**src/rtl/dcache_port_arbiter.sv**
```systemverilog
// dcache_port_arbiter: shares the dcache upstream port between the load unit and store-commit buffer.
// Optional perf counters are enabled by defining DCACHE_ARB_PERF_EN.
module dcache_port_arbiter #(
  parameter int TAG_W    = 5,
  parameter int MAX_WAIT = 4
) (
  input  logic             clk,
  input  logic             rst,
  input  logic             ld_req,
  input  logic [31:0]      ld_addr,
  input  logic [3:0]       ld_rmask,
  input  logic [TAG_W-1:0] ld_tag,
  output logic             ld_gnt,
  output logic             ld_resp,
  output logic [31:0]      ld_rdata,
  output logic [TAG_W-1:0] ld_resp_tag,
  input  logic             st_req,
  input  logic             st_urgent,
  input  logic [31:0]      st_addr,
  input  logic [3:0]       st_wmask,
  input  logic [31:0]      st_wdata,
  output logic             st_gnt,
  output logic             st_resp,
  input  logic             flush,
  output logic [31:0]      dc_addr,
  output logic [3:0]       dc_rmask,
  output logic [3:0]       dc_wmask,
  output logic [31:0]      dc_wdata,
  input  logic [31:0]      dc_rdata,
  input  logic             dc_resp
`ifdef DCACHE_ARB_PERF_EN
  ,
  output logic [31:0]      perf_ld_cnt,
  output logic [31:0]      perf_st_cnt,
  output logic [31:0]      perf_conflict_cnt,
  output logic [31:0]      perf_kill_cnt
`endif
);
  localparam int CW = ($clog2(MAX_WAIT + 1) < 3) ? 3 : $clog2(MAX_WAIT + 1);
  localparam logic [CW-1:0] MAXW = CW'(MAX_WAIT);
  typedef enum logic [1:0] {IDLE, WAIT_LD, WAIT_ST} state_t;
  state_t state, state_n;
  logic [CW-1:0] ld_wait, st_wait;
  logic [TAG_W-1:0] tag;
  logic kill, last_st, slot, ld_el, st_el, pick_st, ld_win, st_win;
  // slot is gated by rst so nothing issues while the arbiter is held in reset
  always_comb begin
    slot = !rst && (state == IDLE || dc_resp);
    ld_el = ld_req && !flush;
    st_el = st_req;
    pick_st = (ld_wait == MAXW) ? 1'b0 : (st_wait == MAXW) ? 1'b1 : st_urgent ? 1'b1 : !last_st;
    ld_win = slot && ld_el && !(st_el && pick_st);
    st_win = slot && st_el && !(ld_el && !pick_st);
    state_n = ld_win ? WAIT_LD : st_win ? WAIT_ST : slot ? IDLE : state;
    ld_gnt = ld_win;
    st_gnt = st_win;
    dc_addr = ld_win ? ld_addr : st_win ? st_addr : '0;
    dc_rmask = ld_win ? ld_rmask : '0;
    dc_wmask = st_win ? st_wmask : '0;
    dc_wdata = st_win ? st_wdata : '0;
    ld_resp = dc_resp && state == WAIT_LD && !kill && !flush;
    ld_rdata = ld_resp ? dc_rdata : '0;
    ld_resp_tag = tag;
    st_resp = dc_resp && state == WAIT_ST;
  end
  always_ff @(posedge clk or posedge rst) begin
    if (rst) begin
      state <= IDLE;
      ld_wait <= '0;
      st_wait <= '0;
      tag <= '0;
      kill <= 1'b0;
      last_st <= 1'b1;
    end else begin
      state <= state_n;
      if (ld_win) begin
        tag <= ld_tag;
        kill <= 1'b0;
      end else if (state == WAIT_LD && flush) begin
        kill <= 1'b1;
      end
      if (ld_win || st_win) last_st <= st_win;
      ld_wait <= (ld_win || !ld_req) ? '0 : (slot && ld_el && ld_wait != MAXW) ? ld_wait + 1'b1 : ld_wait;
      st_wait <= (st_win || !st_req) ? '0 : (slot && st_el && st_wait != MAXW) ? st_wait + 1'b1 : st_wait;
    end
  end
`ifdef DCACHE_ARB_PERF_EN
  always_ff @(posedge clk or posedge rst) begin
    if (rst) begin
      perf_ld_cnt <= '0;
      perf_st_cnt <= '0;
      perf_conflict_cnt <= '0;
      perf_kill_cnt <= '0;
    end else begin
      perf_ld_cnt <= perf_ld_cnt + {31'd0, ld_win};
      perf_st_cnt <= perf_st_cnt + {31'd0, st_win};
      perf_conflict_cnt <= perf_conflict_cnt + {31'd0, slot && ld_el && st_el};
      perf_kill_cnt <= perf_kill_cnt + {31'd0, dc_resp && state == WAIT_LD && (kill || flush)};
    end
  end
`endif
endmodule

```
**config.mk**
```make
export PLATFORM = ihp-sg13g2
export DESIGN_NAME = dcache_port_arbiter
export DESIGN_NICKNAME = d
export VERILOG_FILES = /design/src/rtl/dcache_port_arbiter.sv
export SDC_FILE = /design/constraint.sdc
export NUM_CORES = 1
export LEC_CHECK = 0
export BUFFER_PORTS_ARGS = -buffer_cell sg13g2_buf_2
export CORE_MARGIN = 20
export CORE_UTILIZATION = 37
export DETAILED_ROUTE_END_ITERATION = 10
export GPL_ROUTABILITY_DRIVEN = 0
export PLACE_DENSITY = 0.88
export SLEW_MARGIN = 30
export SYNTH_ARGS = -nofsm -noshare
export SYNTH_HDL_FRONTEND = slang
export SYNTH_SLANG_ARGS = --single-unit
```
**constraint.sdc**
```tcl
create_clock -name clk -period 1.55 [get_ports clk]
set_input_delay 0.155 -clock clk [delete_from_list [all_inputs] [get_ports clk]]
set_output_delay 0.155 -clock clk [all_outputs]
set_load 0.01 [all_outputs]
```
==> flow_metrics.tcl, run 1 <==
set metrics [dict create \
    synth_fp_nets 404 \
    endpoint_kind "output port" \
    rsz0062_at_grt "yes" \
    yosys_warnings 1 \
    drv_fanout 0 \
    status "finished, final reports clean" \
    post-dp-hpwl_mm 13.00 \
    leakagePower_nw 180.3 \
    grt-ovfl-total 0 \
    cts_tree "built" \
    layout_common_cells "265 x buf_2, 73 x and2_1, 38 x inv_1, 36 x a21o_1, 33 x nor3_1" \
    initial_utilization_pct 38.85 \
    worstSetupPathType "reg2out" \
    powerDensity_nw_per_um2 236.5 \
    clk_latency_ns 0.18 \
    ir_drop_v 0.003397 \
    stdcell_area_um2 5802 \
    n_tap_cell 0 \
    drt-pass1-iter-count 4 \
    drc 0 \
    worst-path-max-fanout 6 \
    synthFlopType "dfrbpq_1" \
    ant_nets 0 \
    antenna_found_initial 0 \
    nNetsFinal 692 \
    cp_data_arrival_time_ns 1.34 \
    busiest_layer "Metal2" \
    num_antenna_cells 0 \
    wl_metal3_mm 7.445 \
    use_metal2_pct 24.66 \
    htree_num_levels 2 \
    total_power_w 0.001372 \
    cts_sinks 15 \
    r2r-start "ld_wait[0]" \
    worstMarginPinSlew_ns 0.2218 \
    synthCells 256 \
    metal4_usage_pct 0.1920 \
    holdWs_ns 0.1609 \
    layout_commonest_cell "buf_2" \
    drt-metal2-wl_mm 6.768 \
    skew_ns 0.0006358 \
    setup_viol 0 \
    areaGrowthSynthToFinish_pct 90.36 \
    wl_mm 14.72 \
    vias_per_cell 4.831 \
    r2r-end "ld_resp_tag[4]" \
    worstRegToRegCells 7 \
    wl_metal4_um 509 \
    ioPinCount 261 \
    endpoint "dc_addr[17]" \
    grt_use_total_pct 10.99 \
    coreArea_um2 7845 \
    fmax_ghz 0.6668 \
    rows 23 \
    start_kind "flip-flop" \
    syn_area_um2 3048 \
    fin_crit_ns 1.500 \
    dr.first_iter.drc_count 175 \
    grt_max_degree 9 \
    relSlewSlack_pct 91.15 \
    reg2reg_slack_ns 0.22 \
    avgSynthCellArea_um2 11.91 \
    placedInstanceArea_um2 5396 \
    ys_seq_elements 15 \
    fin_util_pct 73.96 \
    cts_buffers 5 \
    cap_violations 0 \
    grt_pass1_vias 2521 \
    synth_seq_area_share_pct 24.11 \
    yosysUniqueCellTypes 25 \
    cts.clk_slew.worst_paths_ns 0.03 \
    dp_cells 526 \
    finalNonFillerCells 543 \
    cp-startpoint "st_wait[1]" \
    die_area_um2 17100 \
    hp-class "in2reg" \
    die_w_um 130.8 \
    final_max_slew_viol_count 0 \
    detail_route.wl_per_cell_um 27.11 \
    fin_crit_sh_pct 96.76 \
    grt_pass1_wl_mm 20.19 \
    die_h_um 130.8 \
    finalHoldViolations 0 \
    cp.required_ns 1.39 \
    drive_gt1_share_pct 54.14 \
    clockBufferDepth 2 \
    use_metal3_pct 19.66 \
    vias 2623 \
    cts_root_buffer "buf_4" \
    io_buffers 260 \
]
[how the worst min path moves through the flow]
stage                     startpoint             end  cells past startpoint
after global placement          kill            kill                      2
after CTS                  ld_tag[3]  ld_resp_tag[3]                      2
after detailed placement        kill            kill                      2
final                      ld_tag[3]  ld_resp_tag[3]                      2
after global routing       ld_tag[3]  ld_resp_tag[3]                      2
after floorplan                 kill            kill                      2
[through the flow]
| step | setup slack [ns] | TNS (ns) |
|---|---|---|
| floorplan | 0.4285 | 0 |
| global placement | 0.1833 | 0 |
| detailed placement | 0.1058 | 0 |
| CTS | 0.006044 | 0 |
| global route | -0.1050 | -3.232 |
| finish | 0.05024 | 0 |
[cells in the mapped netlist, drive strengths merged, types with 2 or more instances]
| cell | n | area share [%] |
|---|---|---|
| a21oi | 4 | 1.5 |
| nand3 | 3 | 0.89 |
| nor2 | 7 | 1.8 |
| xor2 | 4 | 1.9 |
| nor3 | 37 | 11 |
| nand2 | 4 | 1.1 |
| dfrbpq | 15 | 24 |
| nor2b | 2 | 0.60 |
| mux2 | 5 | 3.0 |
| o21ai | 3 | 0.89 |
| buf | 20 | 7.6 |
| inv | 37 | 6.6 |
| and2 | 73 | 22 |
| a21o | 36 | 15 |
[what timing repair did]
item / CTS / global route
setup buffers: 5 / 6
endpoints found under the setup margin: 29 / 63
resized for setup: 1 / 37
hold buffers: 0 / 0
pin swaps: 3 / 31
gates cloned: 0 / 0
[logic make-up (layout without fill, tap and decap cells)]
family	count (synthesis)	count (layout)	synth area share, %
AND/OR/NAND/NOR	131	131	38.87
buffers and inverters	57	344	14.23
AO/OA/AOI/OAI	43	43	17.44
flip-flops	15	15	24.11
XOR/XNOR	5	5	2.381
multiplexers	5	5	2.976
[registers in the layout, indices dropped and copies added, names as in the netlist]
register	flops
last_st	1
ld_resp_tag	5
ld_wait	3
kill	1
state	2
st_wait	3
[area by class of cell]
cell class                      count  area (um2)
Sequential cell                    15       738.5
Clock buffer                        5       72.58
Inverter                           37       201.4
Multi-Input combinational cell    184        1909
Clock inverter                      1       5.443
Fill cell                         395        2043
Timing Repair Buffer              301        2876
[layer usage]
layer   part of all wire, %  vias up
Metal1                    -     1395
Metal2                   46     1164
Metal3                   51       64
Metal4                  3.5        0
Metal5                    0        -
[critical path, cell delays in order (launching register included)]
cell and delay, ns:
dfrbpq_2 0.18, nand2b_1 0.09, o21ai_1 0.18, nand3_1 0.14
and3_2 0.19, buf_8 0.10, buf_8 0.08, a21o_1 0.11
buf_2 0.09
[power breakdown]
group,internal (W),switching (W),total [W]
sequential,0.000612,0.0000240,0.000636
combinational,0.000298,0.000227,0.000525
clock,0.000120,0.0000908,0.000211
total,0.00103,0.000342,0.00137
Power figures use the tool's default switching activity.
==> run 2: changes to the inputs <==
--- a/config.mk
+++ b/config.mk
@@ -5,12 +5,11 @@
 export SDC_FILE = /design/constraint.sdc
 export NUM_CORES = 1
 export LEC_CHECK = 0
-export BUFFER_PORTS_ARGS = -buffer_cell sg13g2_buf_2
 export CORE_MARGIN = 20
-export CORE_UTILIZATION = 37
+export CORE_UTILIZATION = 45
 export DETAILED_ROUTE_END_ITERATION = 10
+export DONT_BUFFER_PORTS = 1
 export GPL_ROUTABILITY_DRIVEN = 0
-export PLACE_DENSITY = 0.88
 export SLEW_MARGIN = 30
 export SYNTH_ARGS = -nofsm -noshare
 export SYNTH_HDL_FRONTEND = slang
==> constraint.sdc (replaced) <==
create_clock -name clk -period 1.9 [get_ports clk]
set_input_delay 0.19 -clock clk [delete_from_list [all_inputs] [get_ports clk]]
set_output_delay 0.19 -clock clk [all_outputs]
set_load 0.01 [all_outputs]
==> run 2 against run 1 <==
Net effect:
- via count decreased by 39%
- clock-buffer cell count did not move
- global-route usage is 2.6 points lower
- first-iteration DRC count shrank 47%
- clock skew increased by 0.0023 ns
- register-to-register slack better by 0.32 ns
- worst setup slack better by 0.11 ns
- design area fell by 45%
- utilization shrank 25 points
- sequential power decreased by 17%
- worst hold slack lost 0.035 ns
- critical path type unchanged
- largest power group unchanged
==> flow_metrics.tcl, run 2 (same netlist as run 1, synthesis figures left out) <==
set metrics [dict create \
    drive_gt1_share_pct 4.779 \
    ir_drop_v 0.002732 \
    grt_use_total_pct 8.410 \
    num_antenna_cells 0 \
    cap_violations 0 \
    ioPinCount 261 \
    hold_depth 2 \
    worst-path-max-fanout 8 \
    status "finished, final reports clean" \
    post-dp-hpwl_mm 9.563 \
    io_buffers 0 \
    worstMarginPinSlew_ns 0.2207 \
    seqCellArea_um2 734.8 \
    coreArea_um2 6516 \
    start_kind "flip-flop" \
    cp_data_arrival_time_ns 1.55 \
    areaGrowthSynthToFinish_pct 3.750 \
    cts_hold_buf 0 \
    critPathSlowestCell "dfrbpq_1" \
    wl_metal4_um 75 \
    initial_utilization_pct 46.78 \
    endpoint_kind "output port" \
    cts_buffers 5 \
    final_max_slew_viol_count 0 \
    cp.required_ns 1.71 \
    grt_pass1_wl_mm 13.31 \
    rsz0062_at_grt "no" \
    worstRegToRegCells 6 \
    layout_commonest_cell "and2_1" \
    wl_mm 10.39 \
    wl_metal3_mm 5.314 \
    setup_tns_ns 0 \
    relSlewSlack_pct 91.20 \
    multi_input_area_um2 1880 \
    die_w_um 122.3 \
    n_tap_cell 0 \
    stdcell_area_um2 3163 \
    nNetsFinal 421 \
    grt_pass1_vias 1618 \
    die_area_um2 14960 \
    vias 1611 \
    largest_reg_flops 5 \
    cts_root_buffer "buf_4" \
    worstPathCellList "nand2b_1 -> o21ai_1 -> a21oi_2 -> nor2_2 -> buf_8 -> buf_8 -> buf_8 -> buf_1 -> buf_2 -> and2_1" \
    fmax_ghz 0.5754 \
    fin_crit_ns 1.738 \
    grt_max_degree 9 \
    die_h_um 122.3 \
    skew_ns 0.002957 \
    fin_crit_sh_pct 91.47 \
    finalHoldViolations 0 \
    drt-pass1-iter-count 4 \
    grt-ovfl-total 0 \
    leakagePower_nw 222.3 \
    powerDensity_nw_per_um2 287.8 \
    detail_route.wl_per_cell_um 38.18 \
    cts_sinks 15 \
    drt-metal2-wl_mm 4.995 \
    hp-class "in2reg" \
    layout_common_cells "73 x and2_1, 38 x inv_1, 37 x nor3_1, 36 x a21o_1, 26 x buf_1" \
    vias_per_cell 5.923 \
    setup_viol 0 \
    htree_num_levels 2 \
    clockBufferDepth 2 \
    cpMostUsedCell "buf_8" \
    fin_util_pct 48.54 \
    rows 21 \
    worstSetupPathType "reg2out" \
    cts_tree "built" \
    antenna_found_initial 0 \
    cts.clk_slew.worst_paths_ns 0.04 \
    placedInstanceArea_um2 3075 \
    drc 0 \
    max_stage_delay_ns 0.19 \
    dr.first_iter.drc_count 92 \
    clk_latency_ns 0.18 \
    drv_fanout 0 \
    num-fill-cells 395 \
    ant_nets 0 \
]
-- run 2: layout make-up --
type,count,area share (%)
clock buffers,5,2.295
clock inverters,1,0.1721
inverters,37,6.368
multi-input cells,184,59.44
flip-flops and latches,15,23.24
repair buffers,30,8.491
-- run 2: stage by stage --
stage	setup WS [ns]	total power, W	instances	hold WS (ns)
2_1_floorplan	0.7435	0.0006982	256	0.2624
3_3_place_gp	0.3490	0.0007428	265	0.2746
3_5_place_dp	0.2662	0.0007458	265	0.2784
4_1_cts	0.07338	0.0009193	271	0.1181
5_1_grt	0.01730	0.0009608	272	0.1193
6_report	0.1621	0.0009102	272	0.1262
-- run 2: critical path, delay by kind of cell, from the launching register on --
family	cells	cell delay, ns
flops	1	0.19
buf+inv	5	0.52
simple gates	3	0.36
compound gates	2	0.28
-- run 2: metal layers --
metal,up-vias,part of all wire (%),GRT usage [%]
Metal1,853,-,-
Metal3,20,51,14.58
Metal4,0,0.72,0
Metal2,738,48,19.60
Metal5,-,0,0
-- run 2: path summary, 6_finish.rpt --
path | start | end | slack, ns
worst max register to register | state[1] | ld_resp_tag[4] | 0.54
worst max-delay path | st_wait[1] | dc_wdata[13] | 0.16
worst min-delay path | ld_req | ld_wait[0] | 0.13
worst min register to register | kill | kill | 0.29
min in group asynchronous | rst | ld_wait[0] | 0.32
max in group asynchronous | rst | ld_resp_tag[4] | 1.29
-- run 2: repair_timing --
item	4_1_cts	5_1_grt
resized for setup	0	1
setup buffers	0	1
setup endpoints to repair	0	11
-- run 2: power breakdown --
part,switching (W),internal (W)
combinational,0.000117,0.0000909
sequential,0.0000317,0.000499
clock,0.0000732,0.0000977
total,0.000222,0.000688
==> run 3: changes to the inputs <==
--- a/config.mk
+++ b/config.mk
@@ -5,11 +5,15 @@
 export SDC_FILE = /design/constraint.sdc
 export NUM_CORES = 1
 export LEC_CHECK = 0
+export CELL_PAD_IN_SITES_DETAIL_PLACEMENT = 0
+export CELL_PAD_IN_SITES_GLOBAL_PLACEMENT = 1
 export CORE_MARGIN = 20
-export CORE_UTILIZATION = 45
+export CORE_UTILIZATION = 43
+export CTS_CLUSTER_DIAMETER = 30
 export DETAILED_ROUTE_END_ITERATION = 10
 export DONT_BUFFER_PORTS = 1
 export GPL_ROUTABILITY_DRIVEN = 0
+export PLACE_DENSITY_LB_ADDON = 0.1
 export SLEW_MARGIN = 30
 export SYNTH_ARGS = -nofsm -noshare
 export SYNTH_HDL_FRONTEND = slang
==> run 3 against run 2 <==
Net effect:
- sequential power about the same
- critical endpoint is now dc_addr[31]
- worst hold slack better by 0.0010 ns
- highest routed layer unchanged
- total power down 1.1%
- critical path type unchanged
- largest power group unchanged
- largest cell class unchanged
==> flow_metrics.tcl, run 3 (same netlist as run 1, synthesis figures left out) <==
set metrics [dict create \
    layout_commonest_cell "and2_1" \
    cp.required_ns 1.71 \
    cts.clk_slew.worst_paths_ns 0.04 \
    initial_utilization_pct 45.71 \
    r2r-end "ld_resp_tag[0]" \
    worstPathCellList "or2_1 -> a21oi_2 -> and3_1 -> buf_1 -> buf_1 -> a21o_1" \
    endpoint "dc_addr[31]" \
    die_area_um2 15420 \
    setup_tns_ns 0 \
    rsz0062_at_grt "no" \
    ir_drop_v 0.004774 \
    cts_setup_buffers 0 \
    drt-metal2-wl_mm 5.117 \
    post-place-ws_ns 0.4866 \
    cp-startpoint "state[1]" \
    final_max_slew_viol_count 0 \
    cap_violations 0 \
    worst_slack_ns 0.2603 \
    detail_route.wl_per_cell_um 37.63 \
    skew_ns 0.003654 \
    num-fill-cells 408 \
    antenna_found_initial 0 \
    endpoint_kind "output port" \
    num_antenna_cells 0 \
    cpMostUsedCell "buf_1" \
    worstMarginPinSlew_ns 0.2251 \
    holdWs_ns 0.1272 \
    grt_pass1_wl_mm 13.59 \
    htree_num_levels 2 \
    cts_sinks 15 \
    rows 21 \
    setup_viol 0 \
    vias 1536 \
    cts_resized 0 \
    clockBufferDepth 2 \
    max_stage_delay_ns 0.23 \
    critPathSlowestCell "and3_1" \
    finalHoldViolations 0 \
    drc 0 \
    areaGrowthSynthToFinish_pct 1.250 \
    fmax_ghz 0.6099 \
    path_depth 6 \
    dr.first_iter.drc_count 75 \
    drive_gt1_share_pct 4.104 \
    leakagePower_nw 236.6 \
    placedInstanceArea_um2 3008 \
    grt-ovfl-total 0 \
    reg2reg_slack_ns 0.54 \
    drt-pass1-iter-count 4 \
    hp-class "in2reg" \
    cp_top_family "simple AND/OR/NAND/NOR gates" \
    worstRegToRegCells 6 \
    nNetsFinal 417 \
    cts_tree "built" \
    io_buffers 0 \
    worst-path-max-fanout 8 \
    grt_pass1_vias 1632 \
    drv_fanout 0 \
    cts_hold_buf 0 \
    wl_mm 10.08 \
    fin_crit_ns 1.640 \
    die_h_um 124.2 \
    largest_reg_flops 5 \
    powerDensity_nw_per_um2 291.6 \
    status "finished, final reports clean" \
    coreArea_um2 6668 \
    fin_util_pct 46.29 \
    ant_nets 0 \
    relSlewSlack_pct 91.02 \
    r2r-start "state[1]" \
    crit_buf_inv 2 \
    cts_buffers 5 \
    n_tap_cell 0 \
    stdcell_area_um2 3086 \
    start_kind "flip-flop" \
    grt_max_degree 9 \
    clk_latency_ns 0.18 \
    cts_root_buffer "buf_4" \
    vias_per_cell 5.731 \
    fin_crit_sh_pct 86.30 \
    worstSetupPathType "reg2out" \
    layout_common_cells "73 x and2_1, 38 x inv_1, 37 x nor3_1, 36 x a21o_1, 24 x buf_1" \
    wl_metal4_um 16 \
    post-dp-hpwl_mm 9.290 \
    cp_data_arrival_time_ns 1.45 \
    die_w_um 124.2 \
    grt_use_total_pct 8.244 \
    wl_metal3_mm 4.951 \
    ioPinCount 261 \
]
-- run 3: cell count changes in the layout (fill, tap and decap cells not counted), sizes merged --
cell  before  now
buf       35   31
-- run 3: worst min path at each step --
stage / from / endpoint / slack, ns / cells after the start
final: ld_req / ld_wait[1] / 0.13 / 2
after global routing: ld_req / ld_wait[1] / 0.12 / 2
after detailed placement: kill / kill / 0.28 / 2
after CTS: ld_req / ld_wait[0] / 0.12 / 2
after floorplan: kill / kill / 0.26 / 2
after global placement: kill / kill / 0.28 / 2
-- run 3: cell type report --
class                      count  area, um2  share of cell area, %
timing repair buffer          26      192.3                  6.232
multi-input combinational    184       1880                  60.91
clock buffer                   5      72.58                  2.352
sequential                    15      734.8                  23.81
inverter                      37      201.4                  6.526
clock inverter                 1      5.443                 0.1764
-- run 3: metal layers --
layer   GRT usage [%]  part of all wire, %
Metal2          19.66                   51
Metal3          13.98                   49
Metal4              0                 0.16
Metal5              0                    0
-- run 3: stage by stage --
step	cells	power [W]
finish	268	0.0009000
global route	268	0.0009464
CTS	268	0.0009083
detailed placement	262	0.0007367
global placement	262	0.0007351
floorplan	256	0.0006982
-- run 3: report_power, final --
part           total [W]  switching, W  internal (W)
clock network   0.000172     0.0000739     0.0000978
registers       0.000531     0.0000318      0.000499
logic           0.000197      0.000115     0.0000818
total           0.000900      0.000221      0.000679
